==> src/rtl/systolic_pkg.sv <==
// Shared types and size helpers for the systolic MAC array and its result drain.
package systolic_pkg;

  typedef enum logic [1:0] {
    IDLE    = 2'd0,
    COLLECT = 2'd1,
    DRAIN   = 2'd2
  } drain_state_t;

  function automatic int npe_of(input int dim);
    return dim * dim;
  endfunction

  // Width of a pointer over all PEs; at least one bit so a 1x1 array still builds.
  function automatic int idx_bits_of(input int dim);
    return (dim * dim > 1) ? $clog2(dim * dim) : 1;
  endfunction

endpackage

==> src/rtl/result_bank.sv <==
// Per-PE snapshot registers with captured flags and a read mux on the drain pointer.
module result_bank #(
  parameter int NPE      = 16,
  parameter int W        = 21,
  parameter int IDX_BITS = 4
) (
  input  logic                i_clock,
  input  logic                i_reset,
  input  logic [NPE-1:0]      i_we,
  input  logic [NPE*W-1:0]    i_wdata,
  input  logic                i_clear,
  input  logic [IDX_BITS-1:0] i_ptr,
  output logic [NPE-1:0]      o_captured,
  output logic [W-1:0]        o_rdata
);

  logic [NPE-1:0][W-1:0] bank_w;

  for (genvar k = 0; k < NPE; k++) begin : g_ent
    logic [W-1:0] word_q;
    logic         cap_q;

    always_ff @(posedge i_clock or negedge i_reset) begin
      if (!i_reset) begin
        word_q <= '0;
        cap_q  <= 1'b0;
      end else begin
        if (i_we[k]) word_q <= i_wdata[k*W +: W];
        if (i_clear)     cap_q <= 1'b0;
        else if (i_we[k]) cap_q <= 1'b1;
      end
    end

    assign bank_w[k]     = word_q;
    assign o_captured[k] = cap_q;
  end

  assign o_rdata = bank_w[i_ptr];

endmodule

==> src/rtl/systolic_result_drain.sv <==
// Collects PE accumulator snapshots as finish flags arrive, then streams them row-major.
// Optional RESULT_DRAIN_INDEX_EN adds o_index carrying the drain pointer.
module systolic_result_drain
  import systolic_pkg::*;
#(
  parameter int  DIMENSION  = 4,
  parameter int  REG_C_BITS = 21,
  localparam int NPE        = npe_of(DIMENSION),
  localparam int IDX_BITS   = idx_bits_of(DIMENSION)
) (
  input  logic                      i_clock,
  input  logic                      i_reset,
  input  logic                      i_valid,
  input  logic [NPE-1:0]            i_finish,
  input  logic [NPE*REG_C_BITS-1:0] i_c,
  output logic [REG_C_BITS-1:0]     o_data,
  output logic                      o_valid,
  input  logic                      i_ready,
`ifdef RESULT_DRAIN_INDEX_EN
  output logic [IDX_BITS-1:0]       o_index,
`endif
  output logic                      o_busy,
  output logic                      o_overflow,
  input  logic                      i_clear_overflow
);

  drain_state_t          state_q, state_d;
  logic [NPE-1:0]        captured, fin_v, cap_we;
  logic [IDX_BITS-1:0]   ptr_q, ptr_d;
  logic                  ovf_q, ovf_d, ovf_set;
  logic [REG_C_BITS-1:0] rdata;
  logic                  all_cap, xfer, last, clr_cap;

  assign fin_v   = i_valid ? i_finish : '0;
  assign cap_we  = (state_q != DRAIN) ? (fin_v & ~captured) : '0;
  assign all_cap = &(captured | cap_we);
  assign xfer    = (state_q == DRAIN) && i_ready;
  assign last    = (ptr_q == IDX_BITS'(NPE - 1));
  assign clr_cap = xfer && last;

  result_bank #(
    .NPE      (NPE),
    .W        (REG_C_BITS),
    .IDX_BITS (IDX_BITS)
  ) u_bank (
    .i_clock    (i_clock),
    .i_reset    (i_reset),
    .i_we       (cap_we),
    .i_wdata    (i_c),
    .i_clear    (clr_cap),
    .i_ptr      (ptr_q),
    .o_captured (captured),
    .o_rdata    (rdata)
  );

  always_ff @(posedge i_clock or negedge i_reset) begin
    if (!i_reset) state_q <= IDLE;
    else          state_q <= state_d;
  end

  always_comb begin
    state_d = state_q;
    unique case (state_q)
      IDLE:    if (|cap_we) state_d = all_cap ? DRAIN : COLLECT;
      COLLECT: if (all_cap) state_d = DRAIN;
      DRAIN:   if (clr_cap) state_d = IDLE;
      default: state_d = IDLE;
    endcase
  end

  always_comb begin
    o_valid = (state_q == DRAIN);
    o_busy  = (state_q != IDLE);
    o_data  = o_valid ? rdata : '0;
  end

  // Drops and repeats are both reported; in DRAIN the capture path is closed so any finish is lost.
  assign ovf_set = ((state_q == DRAIN) && (|fin_v)) ||
                   ((state_q == COLLECT) && (|(fin_v & captured)));

  always_comb begin
    ptr_d = ptr_q;
    if (xfer) ptr_d = last ? '0 : ptr_q + 1'b1;
    ovf_d = ovf_q;
    if (ovf_set)               ovf_d = 1'b1;
    else if (i_clear_overflow) ovf_d = 1'b0;
  end

  always_ff @(posedge i_clock or negedge i_reset) begin
    if (!i_reset) begin
      ptr_q <= '0;
      ovf_q <= 1'b0;
    end else begin
      ptr_q <= ptr_d;
      ovf_q <= ovf_d;
    end
  end

  assign o_overflow = ovf_q;

`ifdef RESULT_DRAIN_INDEX_EN
  assign o_index = ptr_q;
`endif

endmodule

==> config.mk <==
export PLATFORM = asap7
export DESIGN_NAME = systolic_result_drain
export DESIGN_NICKNAME = d
export VERILOG_FILES = /design/src/rtl/systolic_pkg.sv /design/src/rtl/result_bank.sv /design/src/rtl/systolic_result_drain.sv
export SDC_FILE = /design/constraint.sdc
export NUM_CORES = 1
export LEC_CHECK = 0
export ABC_AREA = 1
export BUFFER_PORTS_ARGS = -buffer_cell BUFx2_ASAP7_75t_R
export CAP_MARGIN = 20
export CORE_MARGIN = 1
export CORE_UTILIZATION = 40
export CORNER = TC
export CTS_BUF_LIST = BUFx4_ASAP7_75t_R BUFx8_ASAP7_75t_R BUFx16f_ASAP7_75t_R
export DETAILED_ROUTE_END_ITERATION = 8
export PLACE_DENSITY_LB_ADDON = 0.1
export REMOVE_ABC_BUFFERS = 1
export SLEW_MARGIN = 20
export SYNTH_ARGS = -nofsm -noshare
export SYNTH_HDL_FRONTEND = slang
export SYNTH_SLANG_ARGS = --single-unit
==> constraint.sdc <==
# times in ps, capacitances in fF
create_clock -name i_clock -period 274 [get_ports i_clock]
set_input_delay 27.4 -clock i_clock [delete_from_list [all_inputs] [get_ports i_clock]]
set_output_delay 27.4 -clock i_clock [all_outputs]
set_load 1 [all_outputs]
==> asap7_excerpts/config.mk <==
# Excerpt of asap7/config.mk
# A value set with ?= is a default, which the design's own settings replace.
export DONT_USE_CELLS          = *x1p*_ASAP7* *xp*_ASAP7*
export DONT_USE_CELLS          += SDF* ICG*
export IO_PLACER_H             ?= M4
export IO_PLACER_V             ?= M5
export MIN_ROUTING_LAYER       ?= M2
export MIN_CLK_ROUTING_LAYER   ?= M4
export MAX_ROUTING_LAYER       ?= M7
==> asap7_excerpts/tech.lef <==
# Excerpt of asap7/lef/asap7_tech_1x_201209.lef
LAYER M1
  TYPE ROUTING ;
  DIRECTION VERTICAL ;
  PITCH 0.036 ;
  WIDTH 0.018 ;
END M1
LAYER M2
  TYPE ROUTING ;
  DIRECTION HORIZONTAL ;
  WIDTH 0.018 ;
  PITCH 0.045 0.036 ;
END M2
LAYER M3
  TYPE ROUTING ;
  DIRECTION VERTICAL ;
  PITCH 0.036 ;
  WIDTH 0.018 ;
END M3
LAYER M4
  TYPE ROUTING ;
  DIRECTION HORIZONTAL ;
  PITCH 0.048 ;
  WIDTH 0.024 ;
END M4
LAYER M5
  TYPE ROUTING ;
  DIRECTION VERTICAL ;
  PITCH 0.048 ;
  WIDTH 0.024 ;
END M5
LAYER M6
  TYPE ROUTING ;
  DIRECTION HORIZONTAL ;
  PITCH 0.064 ;
  WIDTH 0.032 ;
END M6
LAYER M7
  TYPE ROUTING ;
  DIRECTION VERTICAL ;
  PITCH 0.064 ;
  WIDTH 0.032 ;
  TYPE ROUTING ;
  DIRECTION VERTICAL ;
END M7
# Excerpt of asap7/lef/asap7sc7p5t_28_R_1x_220121a.lef
SITE asap7sc7p5t
  CLASS CORE ;
  SIZE 0.054 BY 0.270 ;
END asap7sc7p5t
==> asap7_excerpts/setRC.tcl <==
# Excerpt of asap7/setRC.tcl
# Resistance in kohm and capacitance in fF, per um of wire. Final timing uses extracted values instead.
set_layer_rc -layer M2 -resistance 4.62311E-02 -capacitance 1.84542E-01
set_layer_rc -layer M3 -resistance 3.63251E-02 -capacitance 1.53955E-01
set_layer_rc -layer M4 -resistance 2.03083E-02 -capacitance 1.89434E-01
set_layer_rc -layer M5 -resistance 1.93005E-02 -capacitance 1.71593E-01
set_layer_rc -layer M6 -resistance 1.18619E-02 -capacitance 1.76146E-01
set_layer_rc -layer M7 -resistance 1.25311E-02 -capacitance 1.47030E-01
set_wire_rc -signal -resistance 3.23151E-02 -capacitance 1.73323E-01
set_wire_rc -clock -resistance 5.13971E-02 -capacitance 1.44549E-01
==> asap7_excerpts/cells.lib <==
/* An excerpt, not the whole library; the values are those that the flow read. Cells: for some kinds
   of gate, the type with the most instances after synthesis of the first run. It also covers part
   of the worst setup path after synthesis of the first run. Delay tables are given for some arcs of
   that path. All files have the units and conditions of the first. Other cells, attributes and
   tables are omitted. */
/* asap7/lib/NLDM/asap7sc7p5t_AO_RVT_TT_nldm_211120.lib.gz */
library (asap7sc7p5t_AO_RVT_TT_nldm_211120) {
  delay_model : table_lookup;
  capacitive_load_unit (1,ff);
  leakage_power_unit : "1pW";
  time_unit : "1ps";
  voltage_unit : "1V";
  input_threshold_pct_fall : 50;
  input_threshold_pct_rise : 50;
  nom_temperature : 25;
  nom_voltage : 0.7;
  output_threshold_pct_fall : 50;
  output_threshold_pct_rise : 50;
  slew_lower_threshold_pct_fall : 10;
  slew_lower_threshold_pct_rise : 10;
  slew_upper_threshold_pct_fall : 90;
  slew_upper_threshold_pct_rise : 90;
  operating_conditions (PVT_0P7V_25C) {
    process : 1;
    temperature : 25;
    voltage : 0.7;
  }
  cell (AO21x1_ASAP7_75t_R) {
    area : 0.08748;
    leakage_power () {
      value : 121.333;
    }
    pin (Y) {
      direction : output;
      function : "(A1 * A2) + (B)";
      max_capacitance : 46.08;
    }
    pin (A1) {
      direction : input;
      capacitance : 0.556025;
    }
    pin (A2) {
      direction : input;
      capacitance : 0.57002;
    }
    pin (B) {
      direction : input;
      capacitance : 0.570737;
    }
  }
}
/* asap7/lib/NLDM/asap7sc7p5t_INVBUF_RVT_TT_nldm_220122.lib.gz */
library (asap7sc7p5t_INVBUF_RVT_TT_nldm_211120) {
  cell (BUFx2_ASAP7_75t_R) {
    area : 0.0729;
    leakage_power () {
      value : 136.426;
    }
    pin (Y) {
      direction : output;
      function : "A";
      max_capacitance : 92.16;
    }
    pin (A) {
      direction : input;
      capacitance : 0.534279;
    }
  }
}
/* asap7/lib/NLDM/asap7sc7p5t_OA_RVT_TT_nldm_211120.lib.gz */
library (asap7sc7p5t_OA_RVT_TT_nldm_211120) {
  cell (OA21x2_ASAP7_75t_R) {
    area : 0.10206;
    leakage_power () {
      value : 177.822;
    }
    pin (Y) {
      direction : output;
      function : "(A1 * B) + (A2 * B)";
      max_capacitance : 92.16;
    }
    pin (A1) {
      direction : input;
      capacitance : 0.554684;
    }
    pin (A2) {
      direction : input;
      capacitance : 0.584891;
    }
    pin (B) {
      direction : input;
      capacitance : 0.572654;
    }
  }
}
/* asap7/lib/NLDM/asap7sc7p5t_SEQ_RVT_TT_nldm_220123.lib */
library (asap7sc7p5t_SEQ_RVT_TT_nldm_220123) {
  lu_table_template (delay_template_7x7) {
    variable_1 : input_net_transition;
    variable_2 : total_output_net_capacitance;
  }
  cell (DFFASRHQNx1_ASAP7_75t_R) {
    area : 0.37908;
    leakage_power () {
      value : 288.555;
    }
    pin (QN) {
      direction : output;
      function : "IQN";
      max_capacitance : 46.08;
      timing () {
        related_pin : "CLK";
        timing_sense : non_unate;
        timing_type : rising_edge;
        cell_fall (delay_template_7x7) {
          index_1 ("5, 10, 20, 40, 80, 160, 320");
          index_2 ("0.72, 1.44, 2.88, 5.76, 11.52, 23.04, 46.08");
          values ( \
            "52.3163, 58.133, 67.2161, 80.6453, 102.26, 141.037, 216.121", \
            "54.0278, 59.8579, 68.9454, 82.3745, 103.994, 142.767, 217.848", \
            "57.3852, 63.2169, 72.3062, 85.7377, 107.359, 146.133, 221.215", \
            "63.0432, 68.8819, 77.9739, 91.4094, 113.046, 151.79, 226.828", \
            "71.2421, 77.1001, 86.1947, 99.6339, 121.274, 160.028, 235.072", \
            "82.509, 88.3227, 97.4044, 110.844, 132.466, 171.227, 246.26", \
            "97.6352, 103.419, 112.47, 125.896, 147.549, 186.348, 261.403" \
          );
        }
      }
    }
    pin (CLK) {
      direction : input;
      capacitance : 0.462899;
    }
    pin (D) {
      direction : input;
      capacitance : 0.561679;
    }
    pin (RESETN) {
      direction : input;
      capacitance : 0.73979;
    }
    pin (SETN) {
      direction : input;
      capacitance : 1.07945;
    }
    ff (IQN,IQNN) {
      clear : "!SETN";
      clocked_on : "CLK";
      next_state : "!D";
      preset : "!RESETN";
    }
  }
}
/* asap7/lib/NLDM/asap7sc7p5t_SIMPLE_RVT_TT_nldm_211120.lib.gz */
library (asap7sc7p5t_SIMPLE_RVT_TT_nldm_211120) {
  lu_table_template (delay_template_7x7_x1) {
    variable_1 : input_net_transition;
    variable_2 : total_output_net_capacitance;
  }
  cell (NAND2x2_ASAP7_75t_R) {
    area : 0.1458;
    pin (Y) {
      direction : output;
      function : "(!A) + (!B)";
      max_capacitance : 92.16;
      timing () {
        related_pin : "A";
        timing_sense : negative_unate;
        timing_type : combinational;
        cell_rise (delay_template_7x7_x1) {
          index_1 ("5, 10, 20, 40, 80, 160, 320");
          index_2 ("1.44, 2.88, 5.76, 11.52, 23.04, 46.08, 92.16");
          values ( \
            "10.308, 13.3441, 19.0595, 30.568, 53.4593, 99.1586, 190.513", \
            "12.0015, 14.9962, 20.89, 32.3737, 55.2773, 100.898, 192.259", \
            "15.6461, 18.69, 24.5359, 36.0475, 58.9927, 104.532, 195.885", \
            "21.1904, 25.2834, 32.0861, 43.7188, 66.3631, 112.205, 203.298", \
            "28.903, 34.6813, 43.8463, 58.3173, 81.7271, 126.992, 217.873", \
            "40.2223, 47.9293, 60.3941, 80.5302, 110.895, 157.637, 248.58", \
            "56.9282, 67.1518, 84.3181, 111.403, 153.341, 214.891, 310.729" \
          );
        }
      }
    }
    pin (A) {
      direction : input;
      capacitance : 1.92205;
    }
    pin (B) {
      direction : input;
      capacitance : 2.03952;
    }
  }
  cell (NOR2x1_ASAP7_75t_R) {
    area : 0.08748;
    leakage_power () {
      value : 82.0628;
    }
    pin (Y) {
      direction : output;
      function : "(!A * !B)";
      max_capacitance : 46.08;
    }
    pin (A) {
      direction : input;
      capacitance : 1.00136;
    }
    pin (B) {
      direction : input;
      capacitance : 1.01718;
    }
  }
  cell (NOR3x1_ASAP7_75t_R) {
    area : 0.16038;
    pin (Y) {
      direction : output;
      function : "(!A * !B * !C)";
      max_capacitance : 46.08;
      timing () {
        related_pin : "A";
        timing_sense : negative_unate;
        timing_type : combinational;
        cell_fall (delay_template_7x7_x1) {
          index_1 ("5, 10, 20, 40, 80, 160, 320");
          index_2 ("0.72, 1.44, 2.88, 5.76, 11.52, 23.04, 46.08");
          values ( \
            "8.58032, 11.1564, 16.043, 25.5269, 44.2726, 81.6676, 156.349", \
            "10.2442, 12.7289, 17.6523, 27.2404, 45.995, 83.386, 158.09", \
            "13.0715, 16.1143, 21.1043, 30.5789, 49.514, 86.8554, 161.565", \
            "17.0193, 21.0426, 27.5127, 37.5618, 56.3144, 93.729, 168.52", \
            "22.5826, 27.9896, 36.6271, 50.0996, 70.816, 108.484, 182.961", \
            "30.4854, 37.734, 49.5325, 68.0397, 95.2895, 137.513, 212.026", \
            "41.9289, 51.8092, 67.1664, 92.5135, 130.158, 186.132, 269.703" \
          );
        }
      }
    }
    pin (A) {
      direction : input;
      capacitance : 1.31584;
    }
    pin (B) {
      direction : input;
      capacitance : 1.27821;
    }
    pin (C) {
      direction : input;
      capacitance : 1.2352;
    }
  }
}
After elaboration in Yosys (flattened, before gate mapping)
Cells that the tools add are included.
{"block": "word_totals", "out_inout_bits": 24, "latch_bits": 0, "word_cells": 122, "ram_bits": 0, "inputBits": 357, "mem_count": 0, "ff_bits": 359, "mem_bits_ro": 0}
{"block": "classes", "n_reduce_logical": 29, "n_shift": 0, "n_mul": 0, "n_bitwise": 4, "magnitude_cmp": 1, "mux": 45, "add_sub_neg": 1, "eq_ne": 7, "div_mod_pow": 0}
{"operator": "21-bit binary-select mux with 4-bit select", "count": 1}
{"operator": "16-bit OR reduction", "count": 3}
{"operator": "21-bit two-way mux", "count": 2}
{"operator": "2-bit nonzero test", "count": 18}
{"operator": "1-bit two-way mux", "count": 34}
{"operator": "16-bit bitwise AND", "count": 2}
{"operator": "16-bit two-way mux", "count": 2}
{"operator": "16-bit inverter", "count": 1}
{"operator": "16-bit OR", "count": 1}
{"operator": "16-bit AND reduction", "count": 1}
{"operator": "2-bit two-way mux", "count": 4}
{"operator": "2-bit inequality test, second input constant", "count": 3}
{"operator": "2-bit case mux with 3 select lines", "count": 1}
{"operator": "4-bit by 5-bit less-than comparator with 1-bit output, second input constant", "count": 1}
{"operator": "4-bit by 1-bit adder with 4-bit output, second input constant", "count": 1}
{"operator": "4-bit == test, second input constant", "count": 1}
{"operator": "1-bit logical AND", "count": 4}
{"operator": "4-bit two-way mux", "count": 1}
{"operator": "3-bit AND reduction", "count": 1}
{"operator": "2-bit by 1-bit == test with 1-bit output, second input constant", "count": 1}
{"operator": "2-bit == test, second input constant", "count": 1}
{"operator": "2-bit zero test", "count": 1}
{"operator": "2-bit by 1-bit inequality test with 1-bit output, second input constant", "count": 1}
{"operator": "1-bit logical OR", "count": 1}

Depth between registers and ports, before layout
Gate-level depths: netlist of the first run.
{"block": "logic_depth", "word_depth": 8, "depth_mapped": 10, "depth_no_buf": 8}

Cells and area by module
From an unflattened synthesis of the first run, not the netlist that was laid out.
{"block": "unflattened", "cells_unflattened": 2043, "hier_area_um2": 294.254}
{"mod": "result_bank", "n_inst": 1, "area_each_um2": 271.465, "seq_area_each_um2": 133.436, "cells_each": 1843}
{"mod": "systolic_result_drain", "n_inst": 1, "area_each_um2": 22.789, "seq_area_each_um2": 2.654, "cells_each": 200}

Worst setup path before layout of the first run
Ideal clock, no wire load.
{"block": "synth_path", "path_kind": "reg-to-reg", "start": "reg state_q[0]", "end": "reg state_q[1]", "required_ps": 250.1, "setup_slack_ps": -15.3, "stages_incl_launch_ff": 8, "setup_time_ps": 23.9, "synth_period_minus_slack_ps": 289.3, "n_path_buf": 0, "arrival_ps": 265.4, "path_cell_list": "DFFASRHQNx1 INVx3 NOR2x2 NOR3x2 NOR3x2 NAND2x2 NOR3x1 AOI21x1"}
{"block": "synth_via", "elab_cells_between_ends": 17, "cone_classes": "6 x eq/ne; 4 x mux; 1 x bitwise; 6 x reduce/logical"}
{"item": "start, declared", "line": "systolic_result_drain.sv:27", "source": "drain_state_t state_q, state_d;"}
{"item": "start signal, assigned", "line": "systolic_result_drain.sv:58", "source": "else state_q <= state_d;"}
{"item": "2-bit == test *"}
{"item": "net o_valid", "line": "systolic_result_drain.sv:17", "source": "output logic o_valid,"}
{"item": "1-bit logical AND", "line": "systolic_result_drain.sv:37", "source": "assign xfer = (state_q == DRAIN) && i_ready;"}
{"item": "1-bit logical AND", "line": "systolic_result_drain.sv:39", "source": "assign clr_cap = xfer && last;"}
{"item": "2-bit by 1-bit inequality test with 1-bit output (no source line)"}
{"item": "3-bit AND reduction (no source line)"}
Mark *: on every way through the listed nets, which the timed path passes. The rest lies on a longest branch. The select of a mux whose other input is x is not followed.
A chain may end at the register's enable or synchronous reset.

Worst setup path after layout of the first run
{"block": "layout_path", "start": "reg ptr_q[0]", "end": "out o_data[2]"}
{"block": "layout_via", "elab_chain_cells": 3}
{"item": "start, declared", "line": "systolic_result_drain.sv:29", "source": "logic [IDX_BITS-1:0] ptr_q, ptr_d;"}
{"item": "start signal, assigned", "line": "systolic_result_drain.sv:94", "source": "ptr_q <= ptr_d;"}
{"item": "21-bit binary-select mux with 4-bit select", "line": "result_bank.sv:38", "source": "assign o_rdata = bank_w[i_ptr];"}
{"item": "21-bit two-way mux (implied by the code)", "line": "result_bank.sv:38"}
{"item": "21-bit two-way mux", "line": "systolic_result_drain.sv:74", "source": "o_data = o_valid ? rdata : '0;"}
{"item": "end, declared", "line": "systolic_result_drain.sv:16", "source": "output logic [REG_C_BITS-1:0] o_data,"}
No other way between the ends. The select of a mux whose other input is x is not followed.

The excerpt's cells in the synthesized netlist of the first run
{"lib_cell": "NOR2x1", "count": 530, "total_area_um2": 46.364}
{"lib_cell": "AO21x1", "count": 437, "total_area_um2": 38.229}
{"lib_cell": "DFFASRHQNx1", "count": 359, "total_area_um2": 136.090}
{"lib_cell": "OA21x2", "count": 168, "total_area_um2": 17.146}
{"lib_cell": "BUFx2", "count": 93, "total_area_um2": 6.780}
{"lib_cell": "NAND2x2", "count": 2, "total_area_um2": 0.292}
{"lib_cell": "NOR3x1", "count": 1, "total_area_um2": 0.160}
{"lib_cell": "other types (20)", "count": 338, "total_area_um2": 36.931}
{"lib_cell": "total", "count": 1928, "total_area_um2": 281.992}

Worst setup path after synthesis of the first run, arc by arc
Ideal clock, no wire load.
{"block": "synth_launch", "path_kind": "reg-to-reg", "launch_clk_at_ps": 0.0}
{"lib_cell": "DFFASRHQNx1", "arc": "CLK to QN", "edge_in_out": "rise to fall", "in_slew_ps": 0.0, "fanout": 5, "output_load_fF": 6.11, "arc_delay_ps": 80.2, "out_arrival_ps": 80.2}
{"lib_cell": "INVx3", "arc": "A to Y", "edge_in_out": "fall to rise", "in_slew_ps": 58.6, "fanout": 2, "output_load_fF": 2.92, "arc_delay_ps": 20.0, "out_arrival_ps": 100.2}
{"lib_cell": "NOR2x2", "arc": "B to Y", "edge_in_out": "rise to fall", "in_slew_ps": 22.9, "fanout": 10, "output_load_fF": 19.72, "arc_delay_ps": 43.8, "out_arrival_ps": 144.0}
{"lib_cell": "NOR3x2", "arc": "A to Y", "edge_in_out": "fall to rise", "in_slew_ps": 78.2, "fanout": 8, "output_load_fF": 9.00, "arc_delay_ps": 44.2, "out_arrival_ps": 188.2}
{"lib_cell": "NOR3x2", "arc": "C to Y", "edge_in_out": "rise to fall", "in_slew_ps": 60.8, "fanout": 1, "output_load_fF": 1.85, "arc_delay_ps": 28.3, "out_arrival_ps": 216.5}
{"lib_cell": "NAND2x2", "arc": "A to Y", "edge_in_out": "fall to rise", "in_slew_ps": 27.3, "fanout": 2, "output_load_fF": 2.43, "arc_delay_ps": 20.0, "out_arrival_ps": 236.5}
{"lib_cell": "NOR3x1", "arc": "A to Y", "edge_in_out": "rise to fall", "in_slew_ps": 21.4, "fanout": 1, "output_load_fF": 1.13, "arc_delay_ps": 15.1, "out_arrival_ps": 251.7}
{"lib_cell": "AOI21x1", "arc": "B to Y", "edge_in_out": "fall to rise", "in_slew_ps": 18.9, "fanout": 1, "output_load_fF": 0.56, "arc_delay_ps": 13.8, "out_arrival_ps": 265.4}
{"block": "synth_path_end", "arrival_ps": 265.4, "required_ps": 250.1, "setup_slack_ps": -15.3}

==> results.sh, run 1 <==
export IMPL_startpoint_type="flop"
export IMPL_synth_top_area_share_pct=48.3
export IMPL_vdd_ir_drop_max_mv=10.8
export IMPL_gp_congestion=0.567
export IMPL_crit_start="ptr_q[0]"
export IMPL_async_reset_ff_share_pct=100
export IMPL_hold_depth=5
export IMPL_start_util_pct=40.2
export IMPL_yosys_warnings=1
export IMPL_grtUsageTotal_pct=12.6
export IMPL_synth_area_leaders="DFFASRHQNx1, NOR2x1, AO21x1, OA21x2, AOI21x1"
export IMPL_vias_per_cell=6.67
export IMPL_synth_largest_area_cell="DFFASRHQNx1"
export IMPL_drtIter0Drc=530
export IMPL_leakage_uw=0.372
export IMPL_cts_tree="done"
export IMPL_core_area_sq_um=702
export IMPL_die_area_sq_um=815
export IMPL_diodes=0
export IMPL_dr_pass1_iters=4
export IMPL_clk_pin_slew_ps=19
export IMPL_syn_area_sq_um=282
export IMPL_nets=4270
export IMPL_worst_pin_slew_ps=228
export IMPL_ctsRootBufferMaster="BUFx8"
export IMPL_ant_nets=0
export IMPL_syn_to_final_growth_pct=61.5
export IMPL_grt_pass1_vias=23048
export IMPL_grt_pass1_wl_um=13000
export IMPL_placed_cells=2908
export IMPL_fmaxAchievable_mhz=2500
export IMPL_synth_seq_cells=359
export IMPL_finalHoldViolations=0
export IMPL_p_per_area_nw_per_um2=19700
export IMPL_placed_cell_area_sq_um=338
export IMPL_grt_max_degree=71
export IMPL_drive_gt1_share_pct=53.1
export IMPL_final_cells=4172
export IMPL_skew_ps=9.55
export IMPL_reg2reg_depth=12
export IMPL_period_share_pct=146
export IMPL_post_drt_wl_per_cell_um=2.46
export IMPL_port_buffers=380
export IMPL_run_status="complete, but fails checks"
export IMPL_cap_violations=0
export IMPL_path_max_fanout=11
export IMPL_dp_hpwl_um=6090
export IMPL_holdCritStartpoint="i_c[185]"
export IMPL_cts_buffers=22
export IMPL_ys_types=27
export IMPL_nFillCells=3350
export IMPL_worst_slack_ps=-126
export IMPL_place_ws_ps=-30.8
export IMPL_worstPathArrival_ps=372
export IMPL_io_pin_count=381
export IMPL_clock_path_buffers=3
export IMPL_grt_overflow=0
export IMPL_synth_ff_type="DFFASRHQNx1"
export IMPL_timing_hold_ws_ps=2.51
export IMPL_num_rows=98
export IMPL_drv_slew=0
export IMPL_totalWireLength_um=10300
export IMPL_synth_most_common_cell="NOR2x1"
export IMPL_cp_end_kind="primary output"
export IMPL_worstPathRequired_ps=247
export IMPL_post_route_util_pct=64.9
export IMPL_clk_latency_ps=95
export IMPL_stdcell_area_sq_um=455
export IMPL_cts_htree_levels=1
export IMPL_finalSetupViolCount=308
export IMPL_r2r_start="state_q[1]"
export IMPL_die_h_um=28.6
export IMPL_synth_cells=1928
export IMPL_drc=0
export IMPL_netlist_top_cells_count="NOR2x1, AO21x1, DFFASRHQNx1"
export IMPL_failed_checks="setup timing"
export IMPL_worstHoldPathType="in -> reg"
export IMPL_rsz0062_at_grt="true"
export IMPL_period_needed_ps=400
export IMPL_slew_limit_headroom_pct=28.7
export IMPL_die_w_um=28.6
export IMPL_yosysSeqAreaShare_pct=48.3
export IMPL_vias=27822
export IMPL_cts_sinks=359
export IMPL_synth_area_per_cell_sq_um=0.146
export IMPL_worstSetupPathType="reg -> out"
==> report_power, final <==
part,internal (uW),total [uW],switching [uW],leakage [uW]
combinational,2480,4540,2050,0.298
sequential,2530,3260,735,0.0613
clock,592,1180,588,0.0127
total,5610,8980,3380,0.372
==> layout make-up <==
cell class                 instances  area (sq um)  share of cell area [%]
tap                              246          7.17                    1.58
timing repair inverter             1         0.117                  0.0256
multi-input combinational       1387           138                    30.4
inverter                          40          2.35                   0.516
sequential                       359           136                    29.9
tie                              359          15.7                    3.45
clock inverter                    10          1.09                   0.240
clock buffer                      27          7.49                    1.65
timing repair buffer            1743           147                    32.3
==> final timing paths <==
path	endpoint	slack, ps
setup / recovery	o_data[2]	-126
hold / removal	u_bank.g_ent[8].word_q[17]	3
setup reg to reg	u_bank.g_ent[5].word_q[17]	-50
hold reg to reg	u_bank.g_ent[12].word_q[15]	76
max in group asynchronous	u_bank.g_ent[10].word_q[18]	169
min in group asynchronous	u_bank.g_ent[11].word_q[10]	13
==> state kept, by name, summed over array words and instances (netlist names) <==
signal,cells
u_bank.g_ent.cap_q,16
ptr_q,4
u_bank.g_ent.word_q,336
o_overflow,1
state_q,2
==> per-layer routing <==
layer	global-route usage, %	vias to the layer above	routed length (um)
M1	-	10033	-
M2	30.2	15340	3520
M3	26.1	2116	5260
M4	2.17	329	1130
M5	3.02	4	370
M6	0	0	2
M7	0	-	0
==> cells by family after synthesis <==
| logic type | count (synthesis) | share of synthesized area [%] |
|---|---|---|
| and+or+nand+nor | 601 | 19.7 |
| buffers and inverters | 181 | 4.79 |
| AOI/OAI and AO/OA | 783 | 27.1 |
| xor gates and xnor gates | 3 | 0.171 |
| DFF | 359 | 48.3 |
| other | 1 | 0.0155 |
==> critical path, stage by stage (launching register included) <==
cell and delay, ps:
DFFASRHQNx1 65, BUFx6f 35, INVx11 19, BUFx12f 26
NOR2x1 11, OA21x2 25, OA21x2 24, OAI21x1 23
AOI21x1 20, BUFx3 22
==> metrics by stage <==
stage | TNS, ps | total power (uW)
final | -7612 | 8980
after global routing | -9364 | 9230
after CTS | -2773 | 8520
after detailed placement | -674 | 6990
after global placement | -572 | 6970
after floorplan | -75641 | 5680
==> cells in the final DEF (no fill, tap or decap), types with 4 or more instances in the layout <==
cell type	instances
BUFx2	1483
NOR2x1	446
AO21x1	437
DFFASRHQNx1	359
TIEHIx1	359
OA21x2	168
AOI21x1	123
BUFx3	104
NOR2x2	87
BUFx6f	84
OAI21x1	46
BUFx12f	46
INVx1	26
BUFx16f	26
NAND2x1	23
AND2x2	10
INVx4	8
NAND3x2	8
NAND3x1	8
AO22x1	8
BUFx4	8
BUFx4f	8
NOR3x2	7
BUFx8	7
NAND2x2	5
INVx2	5
INVx3	5
AND3x1	4
==> what timing repair did <==
item	CTS	global route
setup buffers	21	50
hold buffers	596	521
endpoints found under the hold margin	409	334
cloned	13	29
endpoints found under the setup margin	149	328
pin swaps	22	29
No activity file was read; power rests on OpenSTA's default activity.
==> inputs of run 2 (changes only) <==
--- a/constraint.sdc
+++ b/constraint.sdc
@@ -4,2 +4,2 @@
 set_output_delay 27.4 -clock i_clock [all_outputs]
-set_load 1 [all_outputs]
+set_load 5 [all_outputs]
==> run 2 against run 1 <==
The run still ends with setup timing unresolved. Total power grew 0.87%. Clock power is essentially flat. Count of clock-buffer cells in the layout shrank 3. Worst setup slack lost 8.3 ps. Clock skew grew 0.70 ps. Cell area grew 1.0%. Critical endpoint is now o_data[19].
==> results.sh, run 2 (synthesis gave the netlist of run 1 again) <==
export IMPL_run_status="complete, but fails checks"
export IMPL_failed_checks="setup timing"
export IMPL_leakage_uw=0.378
export IMPL_grt_pass1_vias=23100
export IMPL_gp_congestion=0.573
export IMPL_startpoint_type="flop"
export IMPL_worstPathRequired_ps=247
export IMPL_port_buffers=380
export IMPL_fmaxAchievable_mhz=2450
export IMPL_finalSetupViolCount=274
export IMPL_totalWireLength_um=10400
export IMPL_top_regs="u_bank.g_ent.word_q x336, u_bank.g_ent.cap_q x16, ptr_q x4"
export IMPL_worstSetupPathType="reg -> out"
export IMPL_die_area_sq_um=815
export IMPL_io_pin_count=381
export IMPL_drc=0
export IMPL_post_drt_wl_per_cell_um=2.46
export IMPL_period_share_pct=149
export IMPL_die_w_um=28.6
export IMPL_syn_to_final_growth_pct=63.1
export IMPL_cts_buffers=22
export IMPL_period_needed_ps=408
export IMPL_rsz0062_at_grt="true"
export IMPL_cts_sinks=359
export IMPL_timing_hold_ws_ps=1.62
export IMPL_skew_ps=10.2
export IMPL_vdd_ir_drop_max_mv=8.15
export IMPL_grtUsageTotal_pct=12.9
export IMPL_dp_hpwl_um=6030
export IMPL_grt_max_degree=54
export IMPL_largest_reg_flops=336
export IMPL_dr_pass1_iters=4
export IMPL_core_area_sq_um=702
export IMPL_clock_path_buffers=3
export IMPL_die_h_um=28.6
export IMPL_largest_register="u_bank.g_ent.word_q"
export IMPL_grt_overflow=0
export IMPL_p_total_uw=9060
export IMPL_mostFrequentLayoutCells="BUFx2, AO21x1, NOR2x1"
export IMPL_clk_pin_slew_ps=19
export IMPL_r2r_start="state_q[1]"
export IMPL_grt_pass1_wl_um=13200
export IMPL_p_per_area_nw_per_um2=19700
export IMPL_diodes=0
export IMPL_worst_pin_slew_ps=99.7
export IMPL_holdCritStartpoint="i_c[47]"
export IMPL_crit_start="ptr_q[0]"
export IMPL_path_max_fanout=8
export IMPL_start_util_pct=40.2
export IMPL_drv_slew=0
export IMPL_final_setup_tns_ps=-8237
export IMPL_finalHoldViolations=0
export IMPL_cts_tree="done"
export IMPL_ant_nets=0
export IMPL_worstHoldPathType="in -> reg"
export IMPL_drtIter0Drc=581
export IMPL_cp_end_kind="primary output"
export IMPL_num_rows=98
export IMPL_clk_latency_ps=96
export IMPL_worst_slack_ps=-134
export IMPL_slew_limit_headroom_pct=68.8
export IMPL_worstPathArrival_ps=381
export IMPL_vias=28148
export IMPL_cts_htree_levels=1
export IMPL_vias_per_cell=6.68
export IMPL_drive_gt1_share_pct=53.8
export IMPL_ctsRootBufferMaster="BUFx8"
export IMPL_layout_cells_most_common="BUFx2"
export IMPL_nets=4310
export IMPL_cap_violations=0
## run 2: changes by cell type in the layout (fill, tap and decap cells not counted), sizes merged
cell / previous run / this run
INV: 50 / 53
CKINVDC: 1 / 0
BUF: 1770 / 1808
## run 2: routing by layer
layer	track usage [%]	vias up	wire, um
M2	31.0	15457	3500
M3	26.6	2240	5250
M1	-	10114	-
M5	2.78	0	363
M6	0	0	0
M7	0	-	0
M4	2.42	337	1260
## run 2: layout make-up
class	instances	area, sq um
flip-flops and latches	359	136
clock inverters	13	1.05
clock buffers	24	7.04
repair buffers	1784	152
tie cells	359	15.7
well taps	246	7.17
inverters	40	2.27
fillers	3396	242
multi-input cells	1387	139
## run 2: timing repair
| action | 4_1_cts | 5_1_grt |
|---|---|---|
| cloned | 21 | 22 |
| endpoints found under the hold margin | 446 | 334 |
| setup buffers | 44 | 40 |
| resized for setup | 164 | 169 |
| pin swaps | 47 | 49 |
| hold buffers | 600 | 576 |
| endpoints found under the setup margin | 187 | 315 |
## run 2: final timing paths
path | depth (start not counted) | endpoint | slack [ps]
worst max register to register | 11 | u_bank.g_ent[5].word_q[15] | -45
worst max-delay path | 9 | o_data[19] | -134
worst min-delay path | 5 | u_bank.g_ent[2].word_q[5] | 2
worst min register to register | 2 | u_bank.g_ent[0].word_q[16] | 76
max in group asynchronous | 6 | u_bank.g_ent[3].word_q[16] | 184
min in group asynchronous | 5 | u_bank.g_ent[15].word_q[2] | 16
## run 2: metrics by stage
step	setup WS (ps)	instance area, sq um	utilization, %	std cells
after CTS	-134	403	57.4	3589
after detailed placement	-32.1	336	47.9	2888
after floorplan	-1324	286	-	2145
after global placement	-32.9	336	47.9	2888
after global routing	-146	460	65.6	4212
final	-134	460	65.6	4212
## run 2: critical path, cell delays in order, from the launching register on
cell and delay, ps:
DFFASRHQNx1 66, BUFx6f 29, BUFx12f 24, BUFx24 29, AO21x1 24, AOI21x1 14
OA21x2 25, OAI21x1 16, AOI21x1 22, BUFx3 28
## run 2: power breakdown
part	leakage [uW]	total, uW	switching, uW	internal (uW)
clock network	0.0122	1160	592	564
registers	0.0613	3260	728	2530
logic	0.305	4650	2100	2550
